<file path="config.mk">
export PLATFORM = asap7
export DESIGN_NAME = fifo_wr_arbiter
export DESIGN_NICKNAME = d
export VERILOG_FILES = /design/src/rtl/fifo_arb_pkg.sv /design/src/rtl/fifo_wr_arbiter_rr_pick.sv /design/src/rtl/fifo_wr_arbiter.sv
export SDC_FILE = /design/constraint.sdc
export NUM_CORES = 1
export LEC_CHECK = 0
export BUFFER_PORTS_ARGS = -buffer_cell BUFx2_ASAP7_75t_R
export CAP_MARGIN = 40
export CORE_AREA = 2 2 10.2 10.4
export CORNER = BC
export DETAILED_ROUTE_END_ITERATION = 8
export DIE_AREA = 0 0 12.2 12.4
export PLACE_DENSITY = 0.88
export SYNTH_ARGS = -nofsm -noshare
export SYNTH_HDL_FRONTEND = slang
export SYNTH_SLANG_ARGS = --single-unit
</file>
<file path="constraint.sdc">
# times in ps, capacitances in fF
create_clock -name clk -period 410 [get_ports clk]
set_input_delay 41 -clock clk [delete_from_list [all_inputs] [get_ports clk]]
set_output_delay 41 -clock clk [all_outputs]
set_load 2 [all_outputs]
</file>
<file path="src/rtl/fifo_arb_pkg.sv">
// Shared types and helpers for the FIFO write arbiter and related schedulers.
package fifo_arb_pkg;

  localparam int unsigned STAT_CNT_W = 16;

  typedef enum logic {
    ARB_IDLE,
    ARB_LOCKED
  } arb_state_e;

  // Modulo increment of a round-robin pointer; works for non-power-of-two counts.
  function automatic int unsigned rr_next(input int unsigned ptr, input int unsigned num_req);
    return (ptr + 1 >= num_req) ? 0 : ptr + 1;
  endfunction

endpackage

</file>
<file path="src/rtl/fifo_wr_arbiter_rr_pick.sv">
// Combinational round-robin search: first set bit of valid at or after start, wrapping at N.
module rr_pick #(
  parameter int unsigned N     = 4,
  parameter int unsigned IDX_W = $clog2(N)
) (
  input  logic [N-1:0]     valid,
  input  logic [IDX_W-1:0] start,
  output logic             found,
  output logic [IDX_W-1:0] idx
);

  int unsigned pos;

  always_comb begin
    found = 1'b0;
    idx   = start;
    pos   = 0;
    for (int unsigned i = 0; i < N; i++) begin
      pos = 32'(start) + i;
      if (pos >= N) pos = pos - N;
      if (!found && valid[pos]) begin
        found = 1'b1;
        idx   = IDX_W'(pos);
      end
    end
  end

endmodule

</file>
<file path="src/rtl/fifo_wr_arbiter.sv">
// Packet-aware round-robin arbiter sharing one sync FIFO write port.
// Optional per-requester packet / total beat counters: define FIFO_WR_ARB_STATS_EN.
module fifo_wr_arbiter
  import fifo_arb_pkg::*;
#(
  parameter  int unsigned NUM_REQ = 4,
  parameter  int unsigned DATA_W  = 32,
  localparam int unsigned ID_W    = $clog2(NUM_REQ)
) (
  input  logic                      clk,
  input  logic                      rst,
  input  logic [NUM_REQ-1:0]        req_valid,
  input  logic [NUM_REQ-1:0]        req_last,
  input  logic [NUM_REQ*DATA_W-1:0] req_data,
  output logic [NUM_REQ-1:0]        req_ready,
`ifdef FIFO_WR_ARB_STATS_EN
  output logic [NUM_REQ*STAT_CNT_W-1:0] pkt_cnt,
  output logic [31:0]               beat_cnt,
`endif
  input  logic                      fifo_full,
  output logic                      fifo_wen,
  output logic [DATA_W-1:0]         fifo_data,
  output logic [ID_W-1:0]           grant_id,
  output logic                      locked
);

  arb_state_e      state_q, state_d;
  logic [ID_W-1:0] rr_ptr_q, rr_ptr_d;
  logic [ID_W-1:0] gnt_q, gnt_d;
  logic            pick_found;
  logic [ID_W-1:0] pick_idx;
  logic [ID_W-1:0] g;
  logic            acc;

  rr_pick #(.N(NUM_REQ), .IDX_W(ID_W)) u_rr_pick (
    .valid (req_valid),
    .start (rr_ptr_q),
    .found (pick_found),
    .idx   (pick_idx)
  );

  always_ff @(posedge clk or posedge rst) begin
    if (rst) begin
      state_q  <= ARB_IDLE;
      rr_ptr_q <= '0;
      gnt_q    <= '0;
    end else begin
      state_q  <= state_d;
      rr_ptr_q <= rr_ptr_d;
      gnt_q    <= gnt_d;
    end
  end

  // Grant selection, zero-latency beat acceptance and lock/pointer transitions.
  always_comb begin
    state_d   = state_q;
    rr_ptr_d  = rr_ptr_q;
    gnt_d     = gnt_q;
    req_ready = '0;
    if (state_q == ARB_LOCKED) begin
      g            = gnt_q;
      acc          = req_valid[gnt_q] & ~fifo_full;
      req_ready[g] = ~fifo_full;
    end else begin
      g            = pick_idx;
      acc          = pick_found & ~fifo_full;
      req_ready[g] = pick_found & ~fifo_full;
    end
    if (acc) begin
      if (req_last[g]) begin
        state_d  = ARB_IDLE;
        rr_ptr_d = ID_W'(rr_next(32'(g), NUM_REQ));
      end else if (state_q == ARB_IDLE) begin
        state_d = ARB_LOCKED;
        gnt_d   = g;
      end
    end
  end

  assign fifo_wen  = acc;
  assign fifo_data = req_data[32'(g)*DATA_W +: DATA_W];
  assign grant_id  = g;
  assign locked    = (state_q == ARB_LOCKED);

`ifdef FIFO_WR_ARB_STATS_EN
  always_ff @(posedge clk or posedge rst) begin
    if (rst) begin
      pkt_cnt  <= '0;
      beat_cnt <= '0;
    end else if (acc) begin
      beat_cnt <= beat_cnt + 32'd1;
      if (req_last[g])
        pkt_cnt[32'(g)*STAT_CNT_W +: STAT_CNT_W] <=
          pkt_cnt[32'(g)*STAT_CNT_W +: STAT_CNT_W] + STAT_CNT_W'(1);
    end
  end
`endif

  a_no_wen_when_full: assert property (@(posedge clk) disable iff (rst) !(fifo_wen && fifo_full));

endmodule

</file>
<file path="asap7_excerpts/config.mk">
# Some lines of asap7/config.mk
# The design's config.mk overrides what is set with ?=.
export DONT_USE_CELLS          = *x1p*_ASAP7* *xp*_ASAP7*
export DONT_USE_CELLS          += SDF* ICG*
export IO_PLACER_H             ?= M4
export IO_PLACER_V             ?= M5
export MIN_ROUTING_LAYER       ?= M2
export MIN_CLK_ROUTING_LAYER   ?= M4
export MAX_ROUTING_LAYER       ?= M7
</file>
<file path="asap7_excerpts/tech.lef">
# Some lines of asap7/lef/asap7_tech_1x_201209.lef
LAYER M1
  TYPE ROUTING ;
  DIRECTION VERTICAL ;
  PITCH 0.036 ;
  WIDTH 0.018 ;
END M1
LAYER M2
  TYPE ROUTING ;
  DIRECTION HORIZONTAL ;
  WIDTH 0.018 ;
  PITCH 0.045 0.036 ;
END M2
LAYER M3
  TYPE ROUTING ;
  DIRECTION VERTICAL ;
  PITCH 0.036 ;
  WIDTH 0.018 ;
END M3
LAYER M4
  TYPE ROUTING ;
  DIRECTION HORIZONTAL ;
  PITCH 0.048 ;
  WIDTH 0.024 ;
END M4
LAYER M5
  TYPE ROUTING ;
  DIRECTION VERTICAL ;
  PITCH 0.048 ;
  WIDTH 0.024 ;
END M5
LAYER M6
  TYPE ROUTING ;
  DIRECTION HORIZONTAL ;
  PITCH 0.064 ;
  WIDTH 0.032 ;
END M6
LAYER M7
  TYPE ROUTING ;
  DIRECTION VERTICAL ;
  PITCH 0.064 ;
  WIDTH 0.032 ;
  TYPE ROUTING ;
  DIRECTION VERTICAL ;
END M7
# Some lines of asap7/lef/asap7sc7p5t_28_R_1x_220121a.lef
SITE asap7sc7p5t
  CLASS CORE ;
  SIZE 0.054 BY 0.270 ;
END asap7sc7p5t
</file>
<file path="asap7_excerpts/setRC.tcl">
# Some lines of asap7/setRC.tcl
# Resistance in kohm and capacitance in fF, per um of wire. Final timing uses extracted values instead.
set_layer_rc -layer M2 -resistance 4.62311E-02 -capacitance 1.84542E-01
set_layer_rc -layer M3 -resistance 3.63251E-02 -capacitance 1.53955E-01
set_layer_rc -layer M4 -resistance 2.03083E-02 -capacitance 1.89434E-01
set_layer_rc -layer M5 -resistance 1.93005E-02 -capacitance 1.71593E-01
set_layer_rc -layer M6 -resistance 1.18619E-02 -capacitance 1.76146E-01
set_layer_rc -layer M7 -resistance 1.25311E-02 -capacitance 1.47030E-01
set_wire_rc -signal -resistance 3.23151E-02 -capacitance 1.73323E-01
set_wire_rc -clock -resistance 5.13971E-02 -capacitance 1.44549E-01
</file>
<file path="asap7_excerpts/cells.lib">
/* Parts of the Liberty data used for synthesis and timing (excerpt, values as in the source). It
   holds, for a selection of cell families, the type with the most total area after synthesis. Some
   cells of the worst setup path after layout are included. Delay tables are given for some arcs of
   that path. All files have the units and conditions of the first. Other cells, attributes and
   tables are omitted. */
/* asap7/lib/NLDM/asap7sc7p5t_AO_RVT_FF_nldm_211120.lib.gz */
library (asap7sc7p5t_AO_RVT_FF_nldm_211120) {
  delay_model : table_lookup;
  capacitive_load_unit (1,ff);
  leakage_power_unit : "1pW";
  time_unit : "1ps";
  voltage_unit : "1V";
  nom_temperature : 0;
  nom_voltage : 0.77;
  operating_conditions (PVT_0P77V_0C) {
    process : 1;
    temperature : 0;
    voltage : 0.77;
  }
  lu_table_template (delay_template_7x7_x1) {
    variable_1 : input_net_transition;
    variable_2 : total_output_net_capacitance;
  }
  cell (AO21x1_ASAP7_75t_R) {
    area : 0.08748;
    leakage_power () {
      value : 82.0151;
    }
    pin (Y) {
      direction : output;
      function : "(A1 * A2) + (B)";
    }
    pin (A1) {
      direction : input;
      capacitance : 0.620008;
    }
    pin (A2) {
      direction : input;
      capacitance : 0.634173;
    }
    pin (B) {
      direction : input;
      capacitance : 0.634463;
    }
  }
  cell (AO31x2_ASAP7_75t_R) {
    area : 0.23328;
    pin (Y) {
      direction : output;
      function : "(A1 * A2 * A3) + (B)";
      timing () {
        related_pin : "A2";
        timing_sense : positive_unate;
        timing_type : combinational;
        cell_rise (delay_template_7x7_x1) {
          index_1 ("5, 10, 20, 40, 80, 160, 320");
          index_2 ("1.44, 2.88, 5.76, 11.52, 23.04, 46.08, 92.16");
          values ( \
            "15.7694, 18.3227, 22.7057, 30.6654, 46.0255, 76.4924, 137.292", \
            "16.7558, 19.3087, 23.6916, 31.6592, 47.0192, 77.4866, 138.288", \
            "18.6581, 21.2461, 25.6403, 33.6053, 48.9628, 79.4196, 140.218", \
            "21.4422, 24.0438, 28.4983, 36.5846, 51.9967, 82.4734, 143.285", \
            "25.5048, 28.1472, 32.6413, 40.7105, 56.2372, 86.9325, 147.698", \
            "30.9803, 33.8141, 38.4161, 46.507, 62.0104, 92.5792, 153.621", \
            "38.2458, 41.4264, 46.3433, 54.6071, 70.2682, 100.896, 161.861" \
          );
        }
      }
    }
    pin (A1) {
      direction : input;
      capacitance : 1.23661;
    }
    pin (A2) {
      direction : input;
      capacitance : 1.15767;
    }
    pin (A3) {
      direction : input;
      capacitance : 1.1476;
    }
    pin (B) {
      direction : input;
      capacitance : 0.995971;
    }
  }
}
/* asap7/lib/NLDM/asap7sc7p5t_INVBUF_RVT_FF_nldm_220122.lib.gz */
library (asap7sc7p5t_INVBUF_RVT_FF_nldm_211120) {
  lu_table_template (delay_template_7x7_x1) {
    variable_1 : input_net_transition;
    variable_2 : total_output_net_capacitance;
  }
  cell (BUFx2_ASAP7_75t_R) {
    area : 0.0729;
    leakage_power () {
      value : 86.9786;
    }
    pin (Y) {
      direction : output;
      function : "A";
      timing () {
        related_pin : "A";
        timing_sense : positive_unate;
        timing_type : combinational;
        cell_fall (delay_template_7x7_x1) {
          index_1 ("5, 10, 20, 40, 80, 160, 320");
          index_2 ("1.44, 2.88, 5.76, 11.52, 23.04, 46.08, 92.16");
          values ( \
            "13.3951, 15.6055, 19.421, 26.363, 39.8217, 66.6058, 120.096", \
            "15.033, 17.2451, 21.0313, 27.9712, 41.4448, 68.2199, 121.71", \
            "18.1586, 20.3794, 24.1683, 31.066, 44.5322, 71.325, 124.821", \
            "22.9131, 25.2633, 29.1814, 36.1697, 49.6531, 76.4239, 129.922", \
            "29.5341, 32.0679, 36.0939, 43.2757, 56.7233, 83.4518, 136.725", \
            "38.7051, 41.5085, 45.8997, 53.2235, 66.7106, 93.3994, 146.873", \
            "51.8613, 55.0698, 59.9474, 67.7138, 81.4166, 108.192, 161.789" \
          );
        }
      }
    }
    pin (A) {
      direction : input;
      capacitance : 0.577042;
    }
  }
}
/* asap7/lib/NLDM/asap7sc7p5t_OA_RVT_FF_nldm_211120.lib.gz */
library (asap7sc7p5t_OA_RVT_FF_nldm_211120) {
  cell (OA21x2_ASAP7_75t_R) {
    area : 0.10206;
    leakage_power () {
      value : 118.393;
    }
    pin (Y) {
      direction : output;
      function : "(A1 * B) + (A2 * B)";
    }
    pin (A1) {
      direction : input;
      capacitance : 0.618357;
    }
    pin (A2) {
      direction : input;
      capacitance : 0.64849;
    }
    pin (B) {
      direction : input;
      capacitance : 0.636321;
    }
  }
}
/* asap7/lib/NLDM/asap7sc7p5t_SIMPLE_RVT_FF_nldm_211120.lib.gz */
library (asap7sc7p5t_SIMPLE_RVT_FF_nldm_250407) {
  lu_table_template (delay_template_7x7) {
    variable_1 : input_net_transition;
    variable_2 : total_output_net_capacitance;
  }
  cell (AND2x2_ASAP7_75t_R) {
    area : 0.08748;
    cell_leakage_power : 91.3895;
    leakage_power () {
      value : 91.3895;
    }
    pin (Y) {
      direction : output;
      function : "(A * B)";
    }
    pin (A) {
      direction : input;
      capacitance : 0.565527;
    }
    pin (B) {
      direction : input;
      capacitance : 0.577011;
    }
  }
  cell (NAND2x1_ASAP7_75t_R) {
    area : 0.08748;
    pin (Y) {
      direction : output;
      function : "(!A) + (!B)";
      timing () {
        related_pin : "B";
        timing_sense : negative_unate;
        timing_type : combinational;
        cell_rise (delay_template_7x7) {
          index_1 ("5, 10, 20, 40, 80, 160, 320");
          index_2 ("0.72, 1.44, 2.88, 5.76, 11.52, 23.04, 46.08");
          values ( \
            "6.22961, 8.31209, 12.2772, 19.9626, 35.14, 65.3641, 125.764", \
            "7.80387, 9.91639, 13.8902, 21.6295, 36.8554, 67.1283, 127.512", \
            "10.0462, 12.84, 17.2648, 25.0184, 40.2995, 70.6058, 131.058", \
            "13.3297, 16.99, 22.7989, 31.8865, 47.2529, 77.6117, 138.115", \
            "18.2496, 23.0692, 30.6842, 42.7136, 61.0688, 91.7357, 152.261", \
            "25.8527, 32.0535, 42.1948, 58.0262, 82.2779, 119.461, 180.477", \
            "38.1517, 46.3585, 59.5284, 80.5217, 112.785, 161.697, 236.168" \
          );
        }
      }
    }
    pin (A) {
      direction : input;
      capacitance : 1.07898;
    }
    pin (B) {
      direction : input;
      capacitance : 1.08055;
    }
  }
}
/* asap7/lib/NLDM/asap7sc7p5t_SEQ_RVT_FF_nldm_220123.lib */
library (asap7sc7p5t_SEQ_RVT_FF_nldm_220123) {
  cell (DFFASRHQNx1_ASAP7_75t_R) {
    area : 0.37908;
    leakage_power () {
      value : 190.671;
    }
    pin (QN) {
      direction : output;
      function : "IQN";
    }
    pin (CLK) {
      direction : input;
      capacitance : 0.503152;
    }
    pin (D) {
      direction : input;
      capacitance : 0.623429;
    }
    pin (RESETN) {
      direction : input;
      capacitance : 0.802909;
    }
    pin (SETN) {
      direction : input;
      capacitance : 1.16446;
    }
    ff (IQN,IQNN) {
      clear : "!SETN";
      clocked_on : "CLK";
      next_state : "!D";
      preset : "!RESETN";
    }
  }
}
</file>
==> Use of the excerpt's cells after synthesis <==
{ "synth_cell_usage": {"columns": ["lib_cell", "count", "total_area_um2"], "rows": [
  ["AND2x2", 107, 9.360],
  ["AO21x1", 69, 6.036],
  ["OA21x2", 35, 3.572],
  ["DFFASRHQNx1", 5, 1.895],
  ["BUFx2", 20, 1.458],
  ["NAND2x1", 9, 0.787],
  ["AO31x2", 1, 0.233],
  ["other types (29)", 66, 7.188],
  ["all cells", 312, 30.531]
]} }

==> Slew, load and delay along the final worst setup path <==
Extracted parasitics: loads include the wires, and delays are computed at the effective capacitance, not at the whole load.
{ "layout_path_start": {"path_kind": "register to output", "launch_clock_arrival_ps": 26.1} }
{ "layout_path_arcs": {"columns": ["lib_cell", "pins", "edge_in_out", "wire_delay_in_ps", "input_slew_ps", "load_cap_fF", "cell_delay_ps", "out_arrival_ps"], "rows": [
  ["DFFASRHQNx1", "CLK -> QN", "rise -> fall", 0.0, 8.7, 8.55, 64.7, 90.8],
  ["AO21x1", "A2 -> Y", "fall -> fall", 0.6, 56.3, 1.17, 24.8, 116.2],
  ["NAND2x1", "B -> Y", "fall -> rise", 0.1, 10.4, 0.69, 7.8, 124.0],
  ["AO21x1", "A2 -> Y", "rise -> rise", 0.0, 12.7, 3.21, 21.4, 145.5],
  ["AO31x2", "A2 -> Y", "rise -> rise", 0.3, 22.6, 2.23, 20.3, 166.2],
  ["INVx2", "A -> Y", "rise -> fall", 0.2, 12.1, 19.88, 25.2, 191.6],
  ["BUFx6f", "A -> Y", "fall -> fall", 3.3, 57.1, 28.83, 30.3, 225.2],
  ["AND2x2", "B -> Y", "fall -> fall", 11.0, 46.5, 0.71, 23.5, 259.7],
  ["OA21x2", "A1 -> Y", "fall -> fall", 0.1, 6.8, 0.79, 16.2, 276.0],
  ["AO21x1", "B -> Y", "fall -> fall", 0.1, 6.4, 0.77, 15.4, 291.5],
  ["BUFx2", "A -> Y", "fall -> fall", 0.1, 8.6, 2.39, 15.9, 307.4]
]} }
{ "layout_capture": {"t_arrival_ps": 307.7, "t_required_ps": 369.0, "slack_ps": 61.3} }

==> out/metrics.yaml <==
outcome:
  outcome: "finished clean"
global_routing:
  track_usage: 0.0920
  use_m4: 0.0508
  grt_use_m3: 0.172
  grt_overflow_total: 0
  grt_max_degree: 68
  grt_pass1_wl_um: 1800
  grt_pass1_vias: 3376
  top_usage_layer: "M2"
  use_m2: 0.178
route:
  avgRoutedWirePerCell_um: 2.27
  vias: 3563
  wl_m4_um: 213
  drc: 0
  firstDrtPassIters: 4
  viasPerCell: 6.67
  drt_iter0_markers: 97
  wl_um: 1210
  wl_m3_um: 507
  ant_nets: 0
  m2_length_um: 363
cts:
  cts_setup_buffers: 0
  hold_buffers: 0
  cts_root_buf: "BUFx2"
  cts_tree: "built"
  cts_made_buffers: 3
  htree_levels: 1
  clock_sinks: 5
  post_cts_resized: 0
  clkTransAtPathRegs_ps: 9
  insertion_delay_ps: 26
  cts_buffer_depth: 2
sta:
  fin_crit_ps: 349
  setup_viol: 0
  period_share: 0.850
  clock-skew-final_ps: 1.06
  final-hold-violation-count: 0
  tightestPinTransition_ps: 135
  relSlewSlack: 0.579
  finalSetupTns_ps: 0
  rsz0062_at_grt: "false"
  slew_violations: 0
  timing.fmax_mhz: 2870
logic_synthesis:
  ys_async_sr_fraction: 1.00
  synth_cell_type_count: 36
  yosys_most_used_dff: "DFFASRHQNx1"
  ys_ff_latch: 5
  syn_area_per_cell_um2: 0.0979
  netlist.area_leader.share: 0.307
  synth_top_area_cell: "AND2x2"
  seq_area_frac_synth: 0.0621
  ys_warn_count: 1
  synth_cells: 312
  synth_area_leaders: "AND2x2, AO21x1, OA21x2"
  syn_area_um2: 30.5
floorplan:
  dieArea_um2: 151
  initial_core_util: 0.465
  core_area_um2: 65.6
  ios: 179
  die_h_um: 12.4
  num_rows: 30
  die_w_um: 12.2
power_and_ir_drop:
  p_per_area_nw_per_um2: 25500
  p_int_mw: 0.601
  p_comb_frac: 0.934
  clockPowerShare: 0.018
  seq_power_share: 0.048
  irDropWorstVdd_mv: 5.71
  p_total_mw: 1.11
  p_sw_mw: 0.512
  p_sw_frac: 0.460
  p_leak_nw: 28.7
setup_path:
  cpLargestDelayFamily: "compound AO/OA/AOI/OAI gates"
  cp_max_fo: 42
  worst-path-buf-inv: 3
  cp_common_cell: "AO21x1"
  crit_path_end_kind: "output pin"
  r2r_cells: 8
  crit_chain: "AO21x1 > NAND2x1 > AO21x1 > AO31x2 > INVx2 > BUFx6f > AND2x2 > OA21x2 > AO21x1 > BUFx2"
  worst-path-stages: 10
  cp.required_ps: 369
  crit_type: "register to output pin"
  cpPeakStageDelay_ps: 65
  crit_path_start_kind: "register"
  crit_slowest_cell: "DFFASRHQNx1"
  arrival_ps: 308
finish:
  fin_nets: 614
  layout-drive-gt1-share: 0.730
  num_antenna_cells: 0
  final_common_cell: "BUFx2"
  final_cell_mix: "BUFx2, AND2x2, AO21x1"
  final_cell_area_um2: 43.7
  area_growth_pct: 43.1
place:
  place_hpwl_um: 1050
  place_congestion: 0.579
  io_buffers: 178
  place_area_um2: 43.4
job:
  maxCapViolations: 0
hold_path:
  hp-class: "primary input to async pin"
==> flip-flops by register name, summed over array words and instances (netlist names) <==
signal	count
rr_ptr_q	2
locked	1
gnt_q	2
==> worst register-to-register path, delay by kind of cell (launching register included) <==
family | cells | stage delay (ps)
AO/OA/AOI/OAI | 5 | 148
buffers and inverters | 2 | 51
flip-flops | 1 | 65
AND/OR/NAND/NOR | 1 | 24
==> through the flow <==
stage                     hold slack, ps  cells  utilization  setup slack [ps]
after floorplan                     38.8    316            -               151
after global placement              50.2    530        0.661               102
after detailed placement            50.2    530        0.661              97.4
after CTS                           17.7    534        0.666              68.1
after global routing                17.3    534        0.666              50.4
final                               17.6    534        0.666              61.3
==> synth_stat cells (3+ instances only) <==
library cell / number
AND2x2: 107
AO21x1: 69
OA21x2: 35
BUFx2: 20
INVx1: 10
NAND2x1: 9
AO32x1: 6
DFFASRHQNx1: 5
AND4x1: 4
BUFx3: 4
AND3x1: 3
NOR2x1: 3
OA211x2: 3
OR4x1: 3
==> metal layers <==
| metal | part of all wire | up-vias |
|---|---|---|
| M1 | - | 1398 |
| M3 | 0.42 | 320 |
| M5 | 0.10 | 2 |
| M7 | 0 | - |
| M4 | 0.18 | 89 |
| M6 | 0 | 0 |
| M2 | 0.30 | 1754 |
==> area by class of cell <==
class | instances | area, µm²
Fill cell | 386 | 21.9
Multi-Input combinational cell | 265 | 25.5
Tap cell | 60 | 1.75
Inverter | 14 | 0.729
Timing Repair Buffer | 181 | 13.3
Tie cell | 5 | 0.219
Clock buffer | 4 | 0.292
Sequential cell | 5 | 1.90
==> path summary, 6_finish.rpt <==
kind,from,endpoint,slack [ps]
min in group clk,req_last[2],gnt_q[1],46
setup / recovery,rr_ptr_q[1],fifo_data[6],61
max in group asynchronous,rst,locked,382
hold / removal,rst,gnt_q[1],18
hold reg to reg,gnt_q[0],gnt_q[0],56
setup reg to reg,rr_ptr_q[1],rr_ptr_q[0],109
==> cells by family after synthesis <==
kind of cell / count (synthesis) / synth area share
simple gates: 134 / 0.390
compound gates: 131 / 0.445
other cells: 1 / 0.00143
buf+inv: 41 / 0.101
flops: 5 / 0.0621
==> power by group through the flow <==
| stage | clock, mW | sequential, mW | combinational (mW) |
|---|---|---|---|
| floorplan | 0 | 0.0358 | 0.878 |
| global placement | 0 | 0.0527 | 1.03 |
| detailed placement | 0 | 0.0535 | 1.04 |
| CTS | 0.0202 | 0.0531 | 1.05 |
| global route | 0.0217 | 0.0543 | 1.09 |
| finish | 0.0201 | 0.0534 | 1.04 |
No activity file was read; power rests on OpenSTA's default activity.
